Note: the PDK is modified. The flow below ran on ASAP7 with modified .lib files, in which the cells' delays, pin capacitances and power were randomly rescaled. The results are therefore not those of the original ASAP7. The other PDK files (.lef, .gds, wire RC) are unchanged.

--- config.mk ---
export PLATFORM = asap7
export DESIGN_NAME = sram_byte_streamer_flat
export DESIGN_NICKNAME = d
export VERILOG_FILES = /design/src/rtl/sram_byte_streamer_pkg.sv /design/src/rtl/sram_byte_streamer_if.sv /design/src/rtl/sram_byte_streamer_byte_serializer.sv /design/src/rtl/sram_byte_streamer.sv /design/src/flat_wrapper.sv
export SDC_FILE = /design/constraint.sdc
export NUM_CORES = 1
export LEC_CHECK = 0
export ABC_AREA = 1
export ABC_CLOCK_PERIOD_IN_PS = 490
export BC_NLDM_LIB_FILES = /design/modified/asap7sc7p5t_AO_RVT_FF_nldm_211120.lib /design/modified/asap7sc7p5t_INVBUF_RVT_FF_nldm_220122.lib /design/modified/asap7sc7p5t_OA_RVT_FF_nldm_211120.lib /design/modified/asap7sc7p5t_SIMPLE_RVT_FF_nldm_211120.lib /design/modified/asap7sc7p5t_SEQ_RVT_FF_nldm_220123.lib
export BUFFER_PORTS_ARGS = -buffer_cell BUFx2_ASAP7_75t_R
export CAP_MARGIN = 40
export CELL_PAD_IN_SITES_DETAIL_PLACEMENT = 1
export CELL_PAD_IN_SITES_GLOBAL_PLACEMENT = 1
export CORE_ASPECT_RATIO = 1.5
export CORE_MARGIN = 0.5
export CORE_UTILIZATION = 38
export CORNER = BC
export DETAILED_ROUTE_END_ITERATION = 16
export PLACE_DENSITY_LB_ADDON = 0.1
export SYNTH_ARGS = -nofsm -noshare
export SYNTH_HDL_FRONTEND = slang
export SYNTH_SLANG_ARGS = --single-unit
--- constraint.sdc ---
# times in ps, capacitances in fF
create_clock -name clk -period 490 [get_ports clk]
set_input_delay 49 -clock clk [delete_from_list [all_inputs] [get_ports clk]]
set_output_delay 49 -clock clk [all_outputs]
set_load 1 [all_outputs]
--- src/rtl/sram_byte_streamer_pkg.sv ---
// Shared constants and FSM encoding for the SRAM-to-byte-stream reader.
package sram_byte_streamer_pkg;
  localparam int ADDR_W_DEF     = 10;
  localparam int DATA_W_DEF     = 32;
  localparam int BYTES_PER_WORD = 4;
  localparam int BIDX_W         = 2;

  typedef enum logic [1:0] {
    ST_IDLE = 2'd0,
    ST_REQ  = 2'd1,
    ST_LOAD = 2'd2,
    ST_SEND = 2'd3
  } state_t;
endpackage

--- src/rtl/sram_byte_streamer_if.sv ---
// Byte-stream handshake between the streamer and its downstream consumer.
interface sram_byte_streamer_if;
  logic       m_valid;
  logic       m_ready;
  logic [7:0] m_data;
  logic       m_last;

  modport master (output m_valid, m_data, m_last, input m_ready);
  modport slave  (input m_valid, m_data, m_last, output m_ready);
endinterface

--- src/rtl/sram_byte_streamer_byte_serializer.sv ---
// Holds one SRAM word and hands it out MSB byte first under valid/ready.
module byte_serializer
  import sram_byte_streamer_pkg::*;
#(
  parameter int DATA_W = DATA_W_DEF
) (
  input  logic              clk,
  input  logic              rst_n,
  input  logic              load,
  input  logic [DATA_W-1:0] load_word,
  input  logic              load_last,
  input  logic              m_ready,
  output logic              m_valid,
  output logic [7:0]        m_data,
  output logic              m_last,
  output logic              word_done
);
  logic [DATA_W-1:0] word_q;
  logic [DATA_W-1:0] shifted;
  logic [BIDX_W-1:0] idx_q;
  logic              vld_q;
  logic              last_q;
  logic              fire;

  assign fire      = vld_q && m_ready;
  assign word_done = fire && (idx_q == BIDX_W'(BYTES_PER_WORD - 1));

  // Shifting the word left by 8*idx brings the current byte to the top.
  assign shifted = word_q << {idx_q, 3'b000};
  assign m_data  = shifted[DATA_W-1 -: 8];
  assign m_valid = vld_q;
  assign m_last  = vld_q && last_q && (idx_q == BIDX_W'(BYTES_PER_WORD - 1));

  always_ff @(posedge clk or negedge rst_n) begin
    if (!rst_n) begin
      word_q <= '0;
      idx_q  <= '0;
      vld_q  <= 1'b0;
      last_q <= 1'b0;
    end else if (load) begin
      word_q <= load_word;
      idx_q  <= '0;
      vld_q  <= 1'b1;
      last_q <= load_last;
    end else if (fire) begin
      idx_q <= idx_q + 1'b1;
      if (word_done) vld_q <= 1'b0;
    end
  end
endmodule

--- src/rtl/sram_byte_streamer.sv ---
// Reads a burst of words from a 1-cycle-latency SRAM and streams them out bytewise.
module sram_byte_streamer
  import sram_byte_streamer_pkg::*;
#(
  parameter int ADDR_W = ADDR_W_DEF,
  parameter int DATA_W = DATA_W_DEF
) (
  input  logic              clk,
  input  logic              rst_n,
  input  logic              start,
  input  logic [ADDR_W-1:0] base_addr,
  input  logic [ADDR_W-1:0] num_words,
  output logic              busy,
  output logic              done,
  output logic              sram_csb,
  output logic              sram_wsb,
  output logic [ADDR_W-1:0] sram_raddr,
  input  logic [DATA_W-1:0] sram_rdata,
  sram_byte_streamer_if.master m
);
  state_t            state;
  logic [ADDR_W-1:0] addr_q;
  logic [ADDR_W-1:0] left_q;
  logic              word_done;

  assign sram_wsb   = 1'b1;
  assign sram_raddr = addr_q;

  // left_q counts the word currently in flight, so 1 means this is the last.
  always_ff @(posedge clk or negedge rst_n) begin
    if (!rst_n) begin
      state    <= ST_IDLE;
      busy     <= 1'b0;
      done     <= 1'b0;
      sram_csb <= 1'b1;
      addr_q   <= '0;
      left_q   <= '0;
    end else begin
      done <= 1'b0;
      case (state)
        ST_IDLE: begin
          if (start) begin
            if (num_words != '0) begin
              addr_q   <= base_addr;
              left_q   <= num_words;
              busy     <= 1'b1;
              sram_csb <= 1'b0;
              state    <= ST_REQ;
            end else begin
              done <= 1'b1;
            end
          end
        end
        ST_REQ: begin
          sram_csb <= 1'b1;
          state    <= ST_LOAD;
        end
        ST_LOAD: state <= ST_SEND;
        ST_SEND: begin
          if (word_done) begin
            if (left_q == ADDR_W'(1)) begin
              left_q <= '0;
              busy   <= 1'b0;
              done   <= 1'b1;
              state  <= ST_IDLE;
            end else begin
              addr_q   <= addr_q + 1'b1;
              left_q   <= left_q - 1'b1;
              sram_csb <= 1'b0;
              state    <= ST_REQ;
            end
          end
        end
        default: state <= ST_IDLE;
      endcase
    end
  end

  byte_serializer #(.DATA_W(DATA_W)) u_ser (
    .clk       (clk),
    .rst_n     (rst_n),
    .load      (state == ST_LOAD),
    .load_word (sram_rdata),
    .load_last (left_q == ADDR_W'(1)),
    .m_ready   (m.m_ready),
    .m_valid   (m.m_valid),
    .m_data    (m.m_data),
    .m_last    (m.m_last),
    .word_done (word_done)
  );
endmodule

--- src/flat_wrapper.sv ---
// flat-port wrapper written by rule: the top's interface ports become plain ports
module sram_byte_streamer_flat import sram_byte_streamer_pkg::*;
#(
  parameter int ADDR_W = ADDR_W_DEF,
  parameter int DATA_W = DATA_W_DEF
)
  (clk, rst_n, start, base_addr, num_words, busy, done, sram_csb, sram_wsb, sram_raddr, sram_rdata, m_m_valid, m_m_data, m_m_last, m_m_ready);
  sram_byte_streamer_if m_i ();
  input  logic clk;
  input  logic rst_n;
  input  logic start;
  input  logic [ADDR_W-1:0] base_addr;
  input  logic [ADDR_W-1:0] num_words;
  output logic busy;
  output logic done;
  output logic sram_csb;
  output logic sram_wsb;
  output logic [ADDR_W-1:0] sram_raddr;
  input  logic [DATA_W-1:0] sram_rdata;
  output wire logic [$bits(m_i.m_valid)-1:0] m_m_valid;
  output wire logic [$bits(m_i.m_data)-1:0] m_m_data;
  output wire logic [$bits(m_i.m_last)-1:0] m_m_last;
  input wire logic [$bits(m_i.m_ready)-1:0] m_m_ready;
  assign m_m_valid = m_i.m_valid;
  assign m_m_data = m_i.m_data;
  assign m_m_last = m_i.m_last;
  assign m_i.m_ready = m_m_ready;
  sram_byte_streamer #(.ADDR_W(ADDR_W), .DATA_W(DATA_W)) u_core (.clk(clk), .rst_n(rst_n), .start(start), .base_addr(base_addr), .num_words(num_words), .busy(busy), .done(done), .sram_csb(sram_csb), .sram_wsb(sram_wsb), .sram_raddr(sram_raddr), .sram_rdata(sram_rdata), .m(m_i));
endmodule
--- asap7_excerpts/config.mk ---
# Some lines of asap7/config.mk
# A value set with ?= is a default, which the design's own settings replace.
export DONT_USE_CELLS          = *x1p*_ASAP7* *xp*_ASAP7*
export DONT_USE_CELLS          += SDF* ICG*
export MIN_ROUTING_LAYER       ?= M2
export MIN_CLK_ROUTING_LAYER   ?= M4
export MAX_ROUTING_LAYER       ?= M7
--- asap7_excerpts/tech.lef ---
# Some lines of asap7/lef/asap7_tech_1x_201209.lef
LAYER M1
  TYPE ROUTING ;
  DIRECTION VERTICAL ;
  PITCH 0.036 ;
  WIDTH 0.018 ;
END M1
LAYER M2
  TYPE ROUTING ;
  DIRECTION HORIZONTAL ;
  WIDTH 0.018 ;
  PITCH 0.045 0.036 ;
END M2
LAYER M3
  TYPE ROUTING ;
  DIRECTION VERTICAL ;
  PITCH 0.036 ;
  WIDTH 0.018 ;
END M3
LAYER M4
  TYPE ROUTING ;
  DIRECTION HORIZONTAL ;
  PITCH 0.048 ;
  WIDTH 0.024 ;
END M4
LAYER M5
  TYPE ROUTING ;
  DIRECTION VERTICAL ;
  PITCH 0.048 ;
  WIDTH 0.024 ;
END M5
LAYER M6
  TYPE ROUTING ;
  DIRECTION HORIZONTAL ;
  PITCH 0.064 ;
  WIDTH 0.032 ;
END M6
LAYER M7
  TYPE ROUTING ;
  DIRECTION VERTICAL ;
  PITCH 0.064 ;
  WIDTH 0.032 ;
  TYPE ROUTING ;
  DIRECTION VERTICAL ;
END M7
# Some lines of asap7/lef/asap7sc7p5t_28_R_1x_220121a.lef
SITE asap7sc7p5t
  CLASS CORE ;
  SIZE 0.054 BY 0.270 ;
END asap7sc7p5t
--- asap7_excerpts/setRC.tcl ---
# Some lines of asap7/setRC.tcl
# kohm/um and fF/um, for estimates until the routed wires are extracted.
set_layer_rc -layer M2 -resistance 4.62311E-02 -capacitance 1.84542E-01
set_layer_rc -layer M3 -resistance 3.63251E-02 -capacitance 1.53955E-01
set_layer_rc -layer M4 -resistance 2.03083E-02 -capacitance 1.89434E-01
set_layer_rc -layer M5 -resistance 1.93005E-02 -capacitance 1.71593E-01
set_layer_rc -layer M6 -resistance 1.18619E-02 -capacitance 1.76146E-01
set_layer_rc -layer M7 -resistance 1.25311E-02 -capacitance 1.47030E-01
set_wire_rc -signal -resistance 3.23151E-02 -capacitance 1.73323E-01
set_wire_rc -clock -resistance 5.13971E-02 -capacitance 1.44549E-01
--- asap7_excerpts/modified/cells.lib ---
/* modified .lib: these are not the original PDK's values */
/* Excerpt of the modified library that the flow read. It holds, for a selection of cell families,
   the type with the most total area after synthesis of the first run. Some cells of the worst setup
   path after synthesis of the first run are included. Some of that path's arcs have their delay
   table, with only the index points near the path's slews and loads. Further tables are examples,
   with their first few index points only. Units and nominal conditions, the same in each file, are
   given once. Other cells, attributes and tables are omitted. */
/* /design/modified/asap7sc7p5t_AO_RVT_FF_nldm_211120.lib (modified) */
library (asap7sc7p5t_AO_RVT_FF_nldm_211120) {
  delay_model : table_lookup;
  capacitive_load_unit (1,ff);
  leakage_power_unit : "1pW";
  time_unit : "1ps";
  voltage_unit : "1V";
  input_threshold_pct_fall : 50;
  input_threshold_pct_rise : 50;
  nom_voltage : 0.77;
  output_threshold_pct_fall : 50;
  output_threshold_pct_rise : 50;
  slew_lower_threshold_pct_fall : 10;
  slew_lower_threshold_pct_rise : 10;
  slew_upper_threshold_pct_fall : 90;
  slew_upper_threshold_pct_rise : 90;
  lu_table_template (delay_template_7x7_x1) {
    variable_1 : input_net_transition;
    variable_2 : total_output_net_capacitance;
  }
  power_lut_template (power_template_7x7_x1) {
    variable_1 : input_transition_time;
    variable_2 : total_output_net_capacitance;
  }
  cell (AO21x1_ASAP7_75t_R) {
    area : 0.08748;
    leakage_power () {
      value : 98.4181;
    }
    pin (Y) {
      direction : output;
      function : "(A1 * A2) + (B)";
      timing () {
        related_pin : "A2";
        timing_sense : positive_unate;
        timing_type : combinational;
        cell_fall (delay_template_7x7_x1) {
          index_1 ("20, 40");
          index_2 ("0.72, 1.44");
          values ( \
            "18.0156, 20.274", \
            "21.8054, 24.1286" \
          );
        }
      }
      internal_power () {
        related_pin : "B";
        when : "(!A1 * !A2)";
        rise_power (power_template_7x7_x1) {
          index_1 ("5, 10");
          index_2 ("0.72, 1.44");
          values ( \
            "0.164423, 0.172158", \
            "0.156528, 0.162893" \
          );
        }
      }
    }
    pin (A1) {
      direction : input;
      capacitance : 0.613808;
    }
    pin (A2) {
      direction : input;
      capacitance : 0.627831;
    }
    pin (B) {
      direction : input;
      capacitance : 0.628118;
    }
  }
}
/* /design/modified/asap7sc7p5t_INVBUF_RVT_FF_nldm_220122.lib (modified) */
library (asap7sc7p5t_INVBUF_RVT_FF_nldm_211120) {
  lu_table_template (delay_template_7x7_x1) {
    variable_1 : input_net_transition;
    variable_2 : total_output_net_capacitance;
  }
  cell (BUFx2_ASAP7_75t_R) {
    area : 0.0729;
    leakage_power () {
      value : 64.3642;
    }
    pin (Y) {
      direction : output;
      function : "A";
    }
    pin (A) {
      direction : input;
      capacitance : 0.542419;
    }
  }
  cell (BUFx3_ASAP7_75t_R) {
    area : 0.08748;
    pin (Y) {
      direction : output;
      function : "A";
      timing () {
        related_pin : "A";
        timing_sense : positive_unate;
        timing_type : combinational;
        cell_fall (delay_template_7x7_x1) {
          index_1 ("10, 20, 40, 80");
          index_2 ("11.52, 23.04, 46.08");
          values ( \
            "32.5322, 45.4399, 70.8648", \
            "36.9319, 49.8292, 75.2273", \
            "43.9287, 56.8872, 82.2987", \
            "53.7004, 66.7586, 92.2284" \
          );
        }
      }
    }
    pin (A) {
      direction : input;
      capacitance : 0.651902;
    }
  }
  cell (INVx1_ASAP7_75t_R) {
    area : 0.04374;
    leakage_power () {
      value : 25.7668;
    }
    pin (Y) {
      direction : output;
      function : "!A";
      timing () {
        related_pin : "A";
        timing_sense : negative_unate;
        timing_type : combinational;
        cell_fall (delay_template_7x7_x1) {
          index_1 ("40, 80");
          index_2 ("0.72, 1.44, 2.88");
          values ( \
            "14.2136, 19.7854, 28.4153", \
            "17.6413, 25.118, 36.5119" \
          );
        }
      }
    }
    pin (A) {
      direction : input;
      capacitance : 0.64953;
    }
  }
}
/* /design/modified/asap7sc7p5t_OA_RVT_FF_nldm_211120.lib (modified) */
library (asap7sc7p5t_OA_RVT_FF_nldm_211120) {
  lu_table_template (delay_template_7x7_x1) {
    variable_1 : input_net_transition;
    variable_2 : total_output_net_capacitance;
  }
  cell (OA21x2_ASAP7_75t_R) {
    area : 0.10206;
    leakage_power () {
      value : 183.509;
    }
    pin (Y) {
      direction : output;
      function : "(A1 * B) + (A2 * B)";
      timing () {
        related_pin : "A1";
        timing_sense : positive_unate;
        timing_type : combinational;
        cell_rise (delay_template_7x7_x1) {
          index_1 ("5, 10, 20");
          index_2 ("1.44, 2.88, 5.76");
          values ( \
            "23.0389, 26.7666, 33.1518", \
            "25.1917, 28.9203, 35.3005", \
            "29.3191, 33.0093, 39.3765" \
          );
        }
      }
    }
    pin (A1) {
      direction : input;
      capacitance : 0.890434;
    }
    pin (A2) {
      direction : input;
      capacitance : 0.933826;
    }
    pin (B) {
      direction : input;
      capacitance : 0.916302;
    }
  }
}
/* /design/modified/asap7sc7p5t_SIMPLE_RVT_FF_nldm_211120.lib (modified) */
library (asap7sc7p5t_SIMPLE_RVT_FF_nldm_250407) {
  lu_table_template (delay_template_7x7) {
    variable_1 : input_net_transition;
    variable_2 : total_output_net_capacitance;
  }
  power_lut_template (power_template_7x7) {
    variable_1 : input_transition_time;
    variable_2 : total_output_net_capacitance;
  }
  cell (AND3x1_ASAP7_75t_R) {
    area : 0.08748;
    cell_leakage_power : 72.865;
    leakage_power () {
      value : 72.865;
    }
    pin (Y) {
      direction : output;
      function : "(A * B * C)";
      timing () {
        related_pin : "A";
        timing_sense : positive_unate;
        timing_type : combinational;
        cell_rise (delay_template_7x7) {
          index_1 ("10, 20, 40");
          index_2 ("0.72, 1.44");
          values ( \
            "22.6796, 26.0745", \
            "25.999, 29.4117", \
            "30.4703, 33.9172" \
          );
        }
      }
      internal_power () {
        related_pin : "C";
        rise_power (power_template_7x7) {
          index_1 ("5, 10, 20");
          index_2 ("0.72, 1.44, 2.88");
          values ( \
            "0.37661, 0.386837, 0.399179", \
            "0.365505, 0.375622, 0.388002", \
            "0.355202, 0.36182, 0.372848" \
          );
        }
      }
    }
    pin (A) {
      direction : input;
      capacitance : 0.712121;
    }
    pin (B) {
      direction : input;
      capacitance : 0.667567;
    }
    pin (C) {
      direction : input;
      capacitance : 0.703505;
    }
  }
  cell (NAND2x1_ASAP7_75t_R) {
    area : 0.08748;
    cell_leakage_power : 86.1669;
    leakage_power () {
      value : 86.1669;
    }
    pin (Y) {
      direction : output;
      function : "(!A) + (!B)";
      timing () {
        related_pin : "A";
        timing_sense : negative_unate;
        timing_type : combinational;
        cell_rise (delay_template_7x7) {
          index_1 ("5, 10");
          index_2 ("0.72, 1.44, 2.88");
          values ( \
            "10.0814, 12.6844, 17.7441", \
            "12.2122, 14.8307, 19.9248" \
          );
        }
      }
    }
    pin (A) {
      direction : input;
      capacitance : 1.06819;
    }
    pin (B) {
      direction : input;
      capacitance : 1.06974;
    }
  }
  cell (NOR2x1_ASAP7_75t_R) {
    area : 0.08748;
    cell_leakage_power : 36.6983;
    leakage_power () {
      value : 36.6983;
    }
    pin (Y) {
      direction : output;
      function : "(!A * !B)";
      timing () {
        related_pin : "B";
        timing_sense : negative_unate;
        timing_type : combinational;
        cell_rise (delay_template_7x7) {
          index_1 ("20, 40, 80");
          index_2 ("2.88, 5.76");
          values ( \
            "22.4247, 32.6907", \
            "28.6838, 41.2234", \
            "37.0277, 53.4882" \
          );
        }
      }
    }
    pin (A) {
      direction : input;
      capacitance : 1.23107;
    }
    pin (B) {
      direction : input;
      capacitance : 1.24773;
    }
  }
  cell (TIEHIx1_ASAP7_75t_R) {
    area : 0.04374;
    cell_leakage_power : 1.06376;
    leakage_power () {
      value : 1.06376;
    }
    pin (H) {
      direction : output;
      function : "1";
    }
  }
  cell (XOR2x2_ASAP7_75t_R) {
    area : 0.16038;
    cell_leakage_power : 126.176;
    leakage_power () {
      value : 126.176;
    }
    pin (Y) {
      direction : output;
      function : "(A * !B) + (!A * B)";
      timing () {
        related_pin : "A";
        timing_sense : non_unate;
        timing_type : combinational;
        cell_rise (delay_template_7x7) {
          index_1 ("5, 10");
          index_2 ("1.44, 2.88, 5.76");
          values ( \
            "34.5022, 38.3636, 44.9369", \
            "36.6938, 40.5614, 47.1333" \
          );
        }
      }
    }
    pin (A) {
      direction : input;
      capacitance : 1.20495;
    }
    pin (B) {
      direction : input;
      capacitance : 1.30891;
    }
  }
}
/* /design/modified/asap7sc7p5t_SEQ_RVT_FF_nldm_220123.lib (modified) */
library (asap7sc7p5t_SEQ_RVT_FF_nldm_220123) {
  lu_table_template (delay_template_7x7) {
    variable_1 : input_net_transition;
    variable_2 : total_output_net_capacitance;
  }
  power_lut_template (passive_power_template_7x1) {
    variable_1 : input_transition_time;
  }
  cell (DFFASRHQNx1_ASAP7_75t_R) {
    area : 0.37908;
    leakage_power () {
      value : 213.552;
    }
    pin (QN) {
      direction : output;
      function : "IQN";
      timing () {
        related_pin : "CLK";
        timing_sense : non_unate;
        timing_type : rising_edge;
        cell_fall (delay_template_7x7) {
          index_1 ("5, 10, 20");
          index_2 ("1.44, 2.88, 5.76");
          values ( \
            "53.7861, 62.1863, 74.9986", \
            "55.8306, 64.2317, 77.0401", \
            "59.5493, 67.9618, 80.7709" \
          );
        }
      }
    }
    pin (CLK) {
      direction : input;
      capacitance : 0.69435;
      internal_power () {
        when : "(!D * !RESETN * !SETN * !QN)";
        rise_power (passive_power_template_7x1) {
          index_1 ("5, 10, 20");
          values ( \
            "0.46161, 0.454931, 0.448461" \
          );
        }
      }
    }
    pin (D) {
      direction : input;
      capacitance : 0.860332;
    }
    pin (RESETN) {
      direction : input;
      capacitance : 1.10801;
    }
    pin (SETN) {
      direction : input;
      capacitance : 1.60695;
    }
    ff (IQN,IQNN) {
      clear : "!SETN";
      clocked_on : "CLK";
      next_state : "!D";
      preset : "!RESETN";
    }
  }
}
# results with the modified .lib
==> Yosys cells after proc, flatten, opt, wreduce, memory -nomap -nowiden <==
Index checks and enable logic that the tools add are counted.
{ "op_classes": {"shifts": 1, "div": 0, "n_mul": 0, "n_bitwise": 0, "n_eq_ne": 10, "n_mux": 35, "n_addsub": 3, "reduce_logical": 16, "order_cmp": 0} }
{ "op_table": {"columns": ["op", "n"], "rows": [
  ["$mux 10", 8],
  ["$pmux 10 s2", 2],
  ["$shl 32x5->32", 1],
  ["$mux 1", 16],
  ["$reduce_and 5->1", 3],
  ["$add 10x1->10 const B", 1],
  ["$eq 10x1->1 const B", 1],
  ["$mux 2", 5],
  ["$reduce_bool 10->1", 1],
  ["$sub 10x1->10 const B", 1],
  ["$ne 2x2->1 const B", 4],
  ["$pmux 2 s4", 1],
  ["$eq 2x2->1 const B", 3],
  ["$reduce_bool 2->1", 3],
  ["$logic_and 1x1->1", 4],
  ["$pmux 1 s2", 2],
  ["$reduce_and 4->1", 1],
  ["$pmux 1 s3", 1],
  ["$reduce_and 3->1", 1],
  ["$reduce_bool 3->1", 1],
  ["$add 2x1->2 const B", 1],
  ["$eq 2x1->1 const B", 1],
  ["$logic_not 2->1", 1],
  ["$ne 2x1->1 const B", 1],
  ["$reduce_and 2->1", 1]
]} }
{ "word_totals": {"mem_bits_rw": 0, "latchBits": 0, "regBits": 61, "out_inout_bits": 24, "mem_count": 0, "mem_bits_ro": 0, "inputBits": 56} }

==> Depth between registers and ports, before layout <==
Gate-level depths: netlist of the first run.
{ "logic_depth": {"ltp_word": 5, "mapped_depth": 10, "mapped_depth_nobuf": 8} }

==> Modules after synthesis <==
Synthesis of the first run repeated with hierarchy kept, for this count alone.
{ "unflattened": {"hier_cells": 424, "area_unflattened_um2": 58.553} }
{ "by_module_without_submodules": {"columns": ["module", "n_inst", "area_each_um2", "seq_area_each_um2", "cells_each"], "rows": [
  ["byte_serializer", 1, 29.962, 13.647, 204],
  ["sram_byte_streamer", 1, 28.591, 9.477, 220]
]} }

==> Worst setup path before layout of the first run <==
Ideal clock, no wire load.
{ "synth_path": {"kind": "flip-flop to flip-flop", "start": "register u_core.left_q[0]", "end": "register u_core.addr_q[1], in the netlist u_core.sram_raddr[1]", "path_slack_ps": 209.4, "n_path_buf": 1, "stages_incl_launch_ff": 9, "synth_period_minus_slack_ps": 280.6, "arrival_time_ps": 260.1, "cell_sequence": "DFFASRHQNx1 -> INVx1 -> AND3x1 -> NAND3x1 -> NOR2x1 -> INVx1 -> BUFx3 -> AO21x1 -> NAND2x1"} }
{ "synth_between": {"elab_chain_cells": 3} }
{ "synth_lines": {"columns": ["item", "line_no", "text"], "rows": [
  ["start, declared", "sram_byte_streamer.sv:23", "logic [ADDR_W-1:0] left_q;"],
  ["start signal, assigned", "sram_byte_streamer.sv:45", "left_q <= num_words;"],
  ["start signal, assigned", "sram_byte_streamer.sv:68", "left_q <= left_q - 1'b1;"],
  ["$eq 10x1->1", "sram_byte_streamer.sv:61", "if (left_q == ADDR_W'(1)) begin"],
  ["$ne 2x2->1 (no line)", null, null],
  ["$reduce_and 5->1 (no line)", null, null],
  ["end signal, assigned", "sram_byte_streamer.sv:44", "addr_q <= base_addr;"],
  ["end signal, assigned", "sram_byte_streamer.sv:67", "addr_q <= addr_q + 1'b1;"],
  ["end, declared", "sram_byte_streamer.sv:22", "logic [ADDR_W-1:0] addr_q;"]
]} }
No other way between the ends.
A chain may end at the register's enable or synchronous reset.

==> Worst setup path after layout of the first run <==
{ "layout_path": {"start": "register u_core.u_ser.idx_q[0]", "end": "output m_m_data[3]"} }
{ "layout_between": {"elab_chain_cells": 1} }
{ "layout_lines": {"columns": ["item", "line_no", "text"], "rows": [
  ["start, declared", "sram_byte_streamer_byte_serializer.sv:20", "logic [BIDX_W-1:0] idx_q;"],
  ["start signal, assigned", "sram_byte_streamer_byte_serializer.sv:46", "idx_q <= idx_q + 1'b1;"],
  ["$shl 32x5->32", "sram_byte_streamer_byte_serializer.sv:29", "assign shifted = word_q << {idx_q, 3'b000};"],
  ["end, declared", "flat_wrapper.sv:21", "output wire logic [$bits(m_i.m_data)-1:0] m_m_data;"]
]} }
No other way between the ends.

==> The excerpt's cells in the synthesized netlist of the first run <==
{ "synth_cell_usage": {"columns": ["lib_cell", "n", "area_um2"], "rows": [
  ["DFFASRHQNx1", 61, 23.124],
  ["AO21x1", 64, 5.599],
  ["AND3x1", 42, 3.674],
  ["INVx1", 65, 2.843],
  ["OA21x2", 22, 2.245],
  ["NOR2x1", 24, 2.100],
  ["NAND2x1", 22, 1.925],
  ["XOR2x2", 9, 1.443],
  ["BUFx2", 16, 1.166],
  ["BUFx3", 3, 0.262],
  ["TIEHIx1", 1, 0.044],
  ["other types (21)", 78, 9.812],
  ["total", 407, 54.238]
]} }

==> Cell delays on the worst setup path before layout of the first run <==
Ideal clock, no wire load.
{ "synth_launch": {"kind": "flip-flop to flip-flop", "launch_clock_arrival_ps": 0.0} }
{ "synth_arcs": {"columns": ["lib_cell", "arc", "edges", "input_transition_ps", "output_load_fF", "cell_delay_ps", "out_arrival_ps"], "rows": [
  ["DFFASRHQNx1", "CLK to QN", "rise to fall", 0.0, 1.97, 54.8, 54.8],
  ["INVx1", "A to Y", "fall to rise", 29.1, 3.29, 30.0, 84.8],
  ["AND3x1", "A to Y", "rise to rise", 39.3, 1.37, 33.4, 118.2],
  ["NAND3x1", "B to Y", "rise to fall", 17.7, 3.56, 19.2, 137.4],
  ["NOR2x1", "B to Y", "fall to rise", 29.4, 4.38, 31.3, 168.7],
  ["INVx1", "A to Y", "rise to fall", 44.6, 1.28, 19.1, 187.8],
  ["BUFx3", "A to Y", "fall to fall", 24.0, 11.67, 38.5, 226.3],
  ["AO21x1", "A2 to Y", "fall to fall", 31.9, 1.03, 21.3, 247.6],
  ["NAND2x1", "A to Y", "fall to rise", 9.7, 0.86, 12.6, 260.1]
]} }
{ "synth_capture": {"arrival_time_ps": 260.1, "t_required_ps": 469.5, "path_slack_ps": 209.4} }

# results with the modified .lib
==> results summary, run 1 <==
The final wirelength is between 1 and 1.5 mm. The sequential element share of the synthesized area came out at a little over two fifths. The final hold violation count is 0.

Of the available clock period, the critical path in the final layout requires 88.9%. The worst hold slack across all endpoints came out at 3.65 ps. The total global routing overflow came out at 0. Measured along the y axis, the die boundary spans 15.6 um. The total routing resource utilization after global routing came out at 9.48%. The cell area after placement came out at 64.5 um2. Entering global routing, the biggest net connects 33 pins. The signal on the critical path passes through INVx1, NOR2x1, AO221x1, BUFx2. The number of clock buffers added by TritonCTS is 9.

The buffer levels on the longest clock path came out at 2. In this run, flip-flops and latches consume 31.2% of the power. The post-layout minimum cycle time came out at 436 ps. The normalized max-slew margin came out at 52.9%. The detail route stage leaves a number of antenna-violating nets equal to 0.

A synthesized cell averages between 0.1 and 0.15 um2. The finished cells cover ~67 um2. The path class of the tightest hold or removal check is in2reg. Overall power consumption after layout is estimated at 0.00159 W.

The CTS sink count is 61. The number of instances in the synthesized netlist came out at 407. The violation count after the first detailed-route iteration is 56. The cell-internal power is about 0.0011 W.

The root buffer cell chosen for the clock tree is BUFx4_ASAP7_75t_R. The clock arrives with 4.74 ps of skew. The fraction of power consumed by the clock network is between 15 and 20%.

The area growth from synthesis to final layout is 23.7%. The data arrival time at the worst-slack endpoint is between 300 and 400 ps. The part of the total power dissipated in combinational logic came out at approximately 53%. The worst-case reg-to-reg path depth is 7. Using the TritonRoute via totals, the vias-per-cell ratio works out to 6.11. The register bit count reported by yosys is 61.

Along the worst path, the maximum fanout reaches 11. TritonCTS built the clock tree. The full die area is between 150 and 200 um2. Setup repair after global routing left no endpoint under its margin.

The first detailed-routing pass took 3 iterations. The post-route netlist has 29.8% of its cells at a drive strength greater than 1. For the pin with the worst max-slew slack, the measured transition is about 150 ps. The maximum frequency from static timing analysis came out at 2290 MHz.

The number of unique standard cell types used by synthesis came out at 32. After routing, the total negative slack on setup checks comes to 0 ps. The first-pass GRT wire length is 1.97 mm. The number of endpoints failing setup at the final stage is 0.

The later pin in the worst-skew pair is clocked with a latency of between 60 and 70 ps. The H-tree was split into 3 levels. The remaining design rule violation count came out at 0. The buffer count from post-CTS setup fixing is 0. The final core utilization came out at a little under half. The worst stage delay on the critical path came out at 98 ps. The overall die width came out at 10.8 um. The final estimated routing congestion in global placement came out at between 0.5 and 0.6.

The routed layout has 4046 vias. The starting density of the core came out at 38.5%. The clock-pin slew on the worst setup and hold paths is 28 ps. The kind of start point of the critical path is a register. Among all stages on the critical path, the largest delay is contributed by DFFASRHQNx1_ASAP7_75t_R. Net switching is 33.8% of the power. The worst voltage drop across the vdd grid is between 4000 and 5000 uV. The fraction of the mapped netlist area in compound gates is 24.8%. The setup path with the least slack is of type reg2out. The worst hold path was traced through 3 stages. Dividing the detail-routed wire length by the instance count gives roughly 1.9 um. The number of nets in the finished design came out at just over 600. The max-slew violation total from the final report is 0.

0 antenna diodes ended up in the layout. The run finished with clean final reports. The area inside the core boundary came out at between 100 and 150 um2.

The number of input and output port buffers inserted is between 70 and 80. The total of max-cap violations is 0. The area of the mapped netlist is ~54 um2. After Yosys synthesis, XOR and XNOR cells account for under 10% of the synthesized area. The analysis attributes to net switching a power of roughly 0.00054 W. The row count came out at 54.

The fraction of the mapped netlist area in adder cells came out at 0%. After Yosys synthesis, and, or, nand and nor cells account for approximately a fifth of the synthesized area. The power per unit of standard cell area is 23800 nW/um2. By area, the combinational part of the netlist is dominated by compound AO/OA/AOI/OAI gates. The final HPWL from detailed placement came out at around 940 um. The category of the worst setup path capture point is a primary output. The static power due to leakage is around 33 nW.

The warning count from the yosys run is 1. The number of global-route vias before repair was 4102. The I/O pin count is 80.

The required time of the critical path is 441 ps.
## synth_stat cells, drive strengths merged
master | instances | area (um2)
AND2 | 15 | 1.37
AND5 | 1 | 0.117
AOI22 | 3 | 0.437
AND4 | 2 | 0.204
XOR2 | 9 | 1.44
INV | 69 | 3.13
OAI21 | 1 | 0.117
AO31 | 1 | 0.233
BUF | 23 | 2.10
AND3 | 42 | 3.67
AO21 | 64 | 5.60
AO221 | 8 | 1.17
NAND2 | 23 | 2.07
DFFASRHQN | 61 | 23.1
OA21 | 22 | 2.25
NOR2 | 26 | 2.39
NAND3 | 5 | 0.933
AOI21 | 26 | 3.03
TIEHI | 1 | 0.0437
AO32 | 1 | 0.117
AOI211 | 3 | 0.525
XNOR2 | 1 | 0.160
## power groups by stage
stage	Clock (W)	Combinational (W)	Sequential, W
after detailed placement	0	0.000848	0.000507
final	0.000249	0.000848	0.000497
after CTS	0.000251	0.000851	0.000499
after global routing	0.000258	0.000882	0.000504
after floorplan	0	0.000754	0.000484
after global placement	0	0.000840	0.000507
## cells in the final DEF, fill, tap and decap left out
cell	count
AOI211x1_ASAP7_75t_R	3
TIEHIx1_ASAP7_75t_R	62
AO221x1_ASAP7_75t_R	8
BUFx3_ASAP7_75t_R	7
INVx6_ASAP7_75t_R	3
AND2x2_ASAP7_75t_R	14
DFFASRHQNx1_ASAP7_75t_R	61
INVx2_ASAP7_75t_R	3
NAND3x2_ASAP7_75t_R	1
AND5x1_ASAP7_75t_R	1
NAND3x1_ASAP7_75t_R	4
AO31x2_ASAP7_75t_R	1
NAND2x2_ASAP7_75t_R	1
NAND2x1_ASAP7_75t_R	22
AOI21x1_ASAP7_75t_R	26
BUFx12_ASAP7_75t_R	3
BUFx2_ASAP7_75t_R	86
AND2x4_ASAP7_75t_R	1
NOR2x2_ASAP7_75t_R	2
XOR2x2_ASAP7_75t_R	9
OAI21x1_ASAP7_75t_R	1
INVx3_ASAP7_75t_R	1
AND4x1_ASAP7_75t_R	2
AO32x1_ASAP7_75t_R	1
INVx1_ASAP7_75t_R	65
BUFx4_ASAP7_75t_R	9
AOI22x1_ASAP7_75t_R	3
AO21x1_ASAP7_75t_R	64
XNOR2x2_ASAP7_75t_R	1
AND3x1_ASAP7_75t_R	42
OA21x2_ASAP7_75t_R	22
NOR2x1_ASAP7_75t_R	24
BUFx16f_ASAP7_75t_R	1
## state kept, by name, summed over array words and instances, names as in the netlist
| name | flops |
|---|---|
| u_core.u_ser.word_q | 32 |
| u_core.left_q | 10 |
| u_core.sram_raddr | 10 |
| u_core.state | 2 |
| u_core.u_ser.idx_q | 2 |
| u_core.busy | 1 |
| u_core.done | 1 |
| u_core.sram_csb | 1 |
| u_core.u_ser.last_q | 1 |
| u_core.u_ser.m_valid | 1 |
## timing repair
item / 4_1_cts / 5_1_grt
resized for setup: 0 / 0
hold buffers: 3 / 6
setup endpoints to repair: 0 / 0
endpoints found under the hold margin: 18 / 6
## per-stage QoR
stage | instances | worst slack [ps]
3_3_place_gp | 637 | 108
6_report | 662 | 54.3
2_1_floorplan | 468 | 209
4_1_cts | 656 | 49.7
5_1_grt | 662 | 36.5
3_5_place_dp | 638 | 103
## cells by family (layout without fill, tap and decap cells)
kind of cell           count (synthesis)  in the layout
AO/OA/AOI/OAI                        129            129
AND/OR/NAND/NOR                      114            114
buffers and inverters                 92            178
flip-flops                            61             61
XOR/XNOR                              10             10
other                                  1             62
## worst max-delay path: cells and delay by family (launching register included)
kind / cells / cell delay (ps)
flip-flops: 1 / 98
buffers and inverters: 2 / 117
AO/OA/AOI/OAI: 1 / 37
AND/OR/NAND/NOR: 1 / 63
## per-layer routing
metal | track usage (%) | vias up | wire length [um]
M1 | - | 1561 | -
M2 | 18.7 | 2263 | 429
M3 | 22.0 | 172 | 707
M4 | 2.27 | 50 | 67
M5 | 2.55 | 0 | 33
M6 | 0 | 0 | 0
M7 | 0 | - | 0
## cell type report
| class | instances | area, um2 |
|---|---|---|
| fillers | 1001 | 73.8 |
| clock buffers | 12 | 1.62 |
| clock inverters | 3 | 0.306 |
| multi-input cells | 253 | 25.8 |
| repair buffers | 94 | 7.20 |
| well taps | 108 | 3.15 |
| flip-flops and latches | 61 | 23.1 |
| inverters | 69 | 3.13 |
| tie cells | 62 | 2.71 |
## worst paths after layout
| kind | from | endpoint | slack [ps] |
|---|---|---|---|
| setup / recovery | u_core.u_ser.idx_q[0]$_DFFE_PN0P_ | m_m_data[3] | 54 |
| hold / removal | sram_rdata[24] | u_core.u_ser.word_q[24]$_DFFE_PN0P_ | 4 |
| setup reg to reg | u_core.state[1]$_DFFE_PN0P_ | u_core.sram_raddr[1]$_DFFE_PN0P_ | 98 |
| hold reg to reg | u_core.sram_raddr[9]$_DFFE_PN0P_ | u_core.sram_raddr[9]$_DFFE_PN0P_ | 62 |
| max in group asynchronous | rst_n | u_core.sram_raddr[2]$_DFFE_PN0P_ | 389 |
| min in group asynchronous | rst_n | u_core.u_ser.word_q[23]$_DFFE_PN0P_ | 16 |
(Power assumes the default switching activity.)
==> run 2, diff against run 1 <==
--- a/config.mk
+++ b/config.mk
@@ -10,3 +10,3 @@
 export BC_NLDM_LIB_FILES = /design/modified/asap7sc7p5t_AO_RVT_FF_nldm_211120.lib /design/modified/asap7sc7p5t_INVBUF_RVT_FF_nldm_220122.lib /design/modified/asap7sc7p5t_OA_RVT_FF_nldm_211120.lib /design/modified/asap7sc7p5t_SIMPLE_RVT_FF_nldm_211120.lib /design/modified/asap7sc7p5t_SEQ_RVT_FF_nldm_220123.lib
-export BUFFER_PORTS_ARGS = -buffer_cell BUFx2_ASAP7_75t_R
+export BUFFER_PORTS_ARGS = -buffer_cell BUFx4_ASAP7_75t_R
 export CAP_MARGIN = 40
--- a/constraint.sdc
+++ b/constraint.sdc
@@ -4,2 +4,2 @@
 set_output_delay 49 -clock clk [all_outputs]
-set_load 1 [all_outputs]
+set_load 10 [all_outputs]
# results with the modified .lib
==> results summary, run 2 (same netlist as run 1, synthesis figures left out) <==
The slew at the pin closest to its max-slew limit is 227 ps. The most frequent standard cell in the layout excluding fill and tap cells is BUFx4_ASAP7_75t_R. The top cell types in the final layout, fill and taps aside, are BUFx4_ASAP7_75t_R (87), INVx1_ASAP7_75t_R (65), AO21x1_ASAP7_75t_R (64). The number of clock buffers inserted by TritonCTS came out at 9. Clock tree synthesis found a total of between 60 and 70 sinks. The category of the worst setup path capture point is a primary output. The setup slack of the critical path after layout is 37.2 ps. The average vias per placed instance is 6.11.

The worst clock skew came out at ~4.4 ps. The clock-pin slew on the worst setup and hold paths came out at 28 ps. The final estimated routing congestion in global placement came out at ~0.54. The fill cell instance count of the final layout came out at 1006. The buffer count from post-CTS setup fixing came out at 0. Detailed routing inserted a total of 3986 vias. The clock network latency to the later pin of the worst-skew pair is 70 ps. The final wirelength is between 1 and 1.5 mm.

The post-layout minimum cycle time is 453 ps. In this run, the number of DRC markers left after iteration 0 of detailed routing was 46. The count of buffers added on input and output ports is 78. The cts-stage hold buffer count is 0.

More flip-flops sit in one register than any other, and that register is u_core.u_ser.word_q. Of all nets on the critical path, the largest fanout is 11. The y dimension of the die is 15.6 um. Across the run, the number of max-cap violations was 0. The maximum frequency from static timing analysis came out at ~2200 MHz. The flip-flop count of the largest register after layout is 32. In this run the worst hold path is classified as in2reg. The total negative slack for setup checks came out at 0 ps. The floorplan step defined a die boundary enclosing 168 um2. The root buffer cell chosen for the clock tree is BUFx4_ASAP7_75t_R. In this run the number of H-tree levels came out at 3. The kind of start point of the critical path is a register.

The initial utilization of the core area, before any placement, comes to 38.5%. The share of the clock period used by the worst path came out at 92.4%. The count of cells in the finished layout, fillers not included, comes to 652. The number of nets in the finished design is 595. The normalized max-slew margin came out at around 29%.

The number of gates resized after CTS was 0. From synthesis to final layout, the design area changed by 26.1%. After detailed routing, the number of remaining DRC violations is 0. The first-pass GRT wire length came out at 1.93 mm. The static power due to leakage is 33.7 nW. The final hold violation count came out at 0.

The critical path goes through INVx1, NOR2x1, AO221x1, BUFx4. The final HPWL from detailed placement is a little over 900 um. The area inside the core boundary is 141 um2. The critical path's slowest cell is DFFASRHQNx1_ASAP7_75t_R. The largest net degree at the start of global routing came out at 62. The flow ran to the end, and the final reports show no timing, DRC or antenna violations. The worst-case IR drop observed on VDD is just under 8000 uV. The CTS tree is done. The worst stage delay on the critical path is about 99 ps. The required time of the critical path came out at 441 ps. Cells fill a little under 50% of the core in the end. The total routing resource utilization after global routing came out at 9.24%. Once placement completed, the tool counted placed cells totaling 636.

In this run the core area contains 54 standard-cell rows. The overall die width is 10.8 um. The data arrival time at the worst-slack endpoint came out at 404 ps. Global routing finished with a remaining overflow of 0. The longest clock path from root to sink contains 2 buffers. Setup repair after global routing left no endpoint under its margin. The number of global-route vias before repair is 3972. For this design the ratio of total power to cell area is about 26000 nW/um2.

The post-detailed-route wirelength per cell came out at 1.87 um. The path type of the worst setup path is reg2out. The number of antenna diodes in the final layout is 0. During I/O placement, the number of pins put on the boundary was 80. The worst hold slack across all endpoints came out at between 5 and 6 ps. The critical path buffer and inverter count came out at 2. In this design, the largest share of critical-path delay is due to buffers and inverters. Setup violations remaining at the end of the flow were counted as 0.

Of the cells placed in the final design, the portion with a size suffix greater than 1 is 28.5%. OpenSTA, run right after detailed placement, puts the worst setup slack at 104 ps. The remaining antenna violation count came out at 0. The max-slew violation total from the final report is 0. Before antenna repair, the detailed router went through 3 iterations.
[run 2: cell count changes in the layout (fill, tap and decap cells not counted), sizes merged]
cell     previous run  this run
INV                72        73
CKINVDC             0         2
BUF               106        93
[run 2: path summary, 6_finish.rpt]
| kind | start | endpoint | slack, ps | cells after the start |
|---|---|---|---|---|
| worst max-delay path | u_core.u_ser.idx_q[0]$_DFFE_PN0P_ | m_m_data[2] | 37 | 4 |
| worst min-delay path | start | u_core.done$_DFF_PN0_ | 6 | 2 |
| worst max register to register | u_core.state[1]$_DFFE_PN0P_ | u_core.sram_raddr[1]$_DFFE_PN0P_ | 98 | 7 |
| worst min register to register | u_core.left_q[3]$_DFFE_PN0P_ | u_core.left_q[3]$_DFFE_PN0P_ | 61 | 1 |
| max in group asynchronous | rst_n | u_core.sram_csb$_DFFE_PN1P_ | 387 | 1 |
| min in group asynchronous | rst_n | u_core.u_ser.word_q[11]$_DFFE_PN0P_ | 7 | 1 |
[run 2: final cells by class]
type / instances / area, um2 / area share (%)
Multi-Input combinational cell: 253 / 25.8 / 37.8
Sequential cell: 61 / 23.1 / 33.8
Timing Repair Buffer: 83 / 8.40 / 12.3
Tap cell: 108 / 3.15 / 4.61
Inverter: 69 / 3.13 / 4.58
Tie cell: 62 / 2.71 / 3.97
Clock buffer: 10 / 1.04 / 1.51
Clock inverter: 6 / 0.991 / 1.45
[run 2: where the power goes]
part | leakage, nW | switching [W] | internal, W | total (W)
logic | 24.9 | 0.000521 | 0.000530 | 0.00105
clock network | 0.934 | 0.0000952 | 0.000105 | 0.000200
registers | 7.87 | 0.0000719 | 0.000427 | 0.000499
[run 2: stage by stage]
step                power [W]  cell area, um2
finish                0.00175            68.4
global route          0.00180            68.4
CTS                   0.00176            68.4
detailed placement    0.00156            66.4
global placement      0.00155            66.4
floorplan             0.00138            56.9
[run 2: layer usage]
layer  routed length [um]  track usage, %  share of wire (%)
M7                      0               0                  0
M6                      0               0                  0
M5                     40            2.87                3.3
M4                     62            2.42                5.1
M3                    686            20.9                 56
M2                    429            18.4                 35
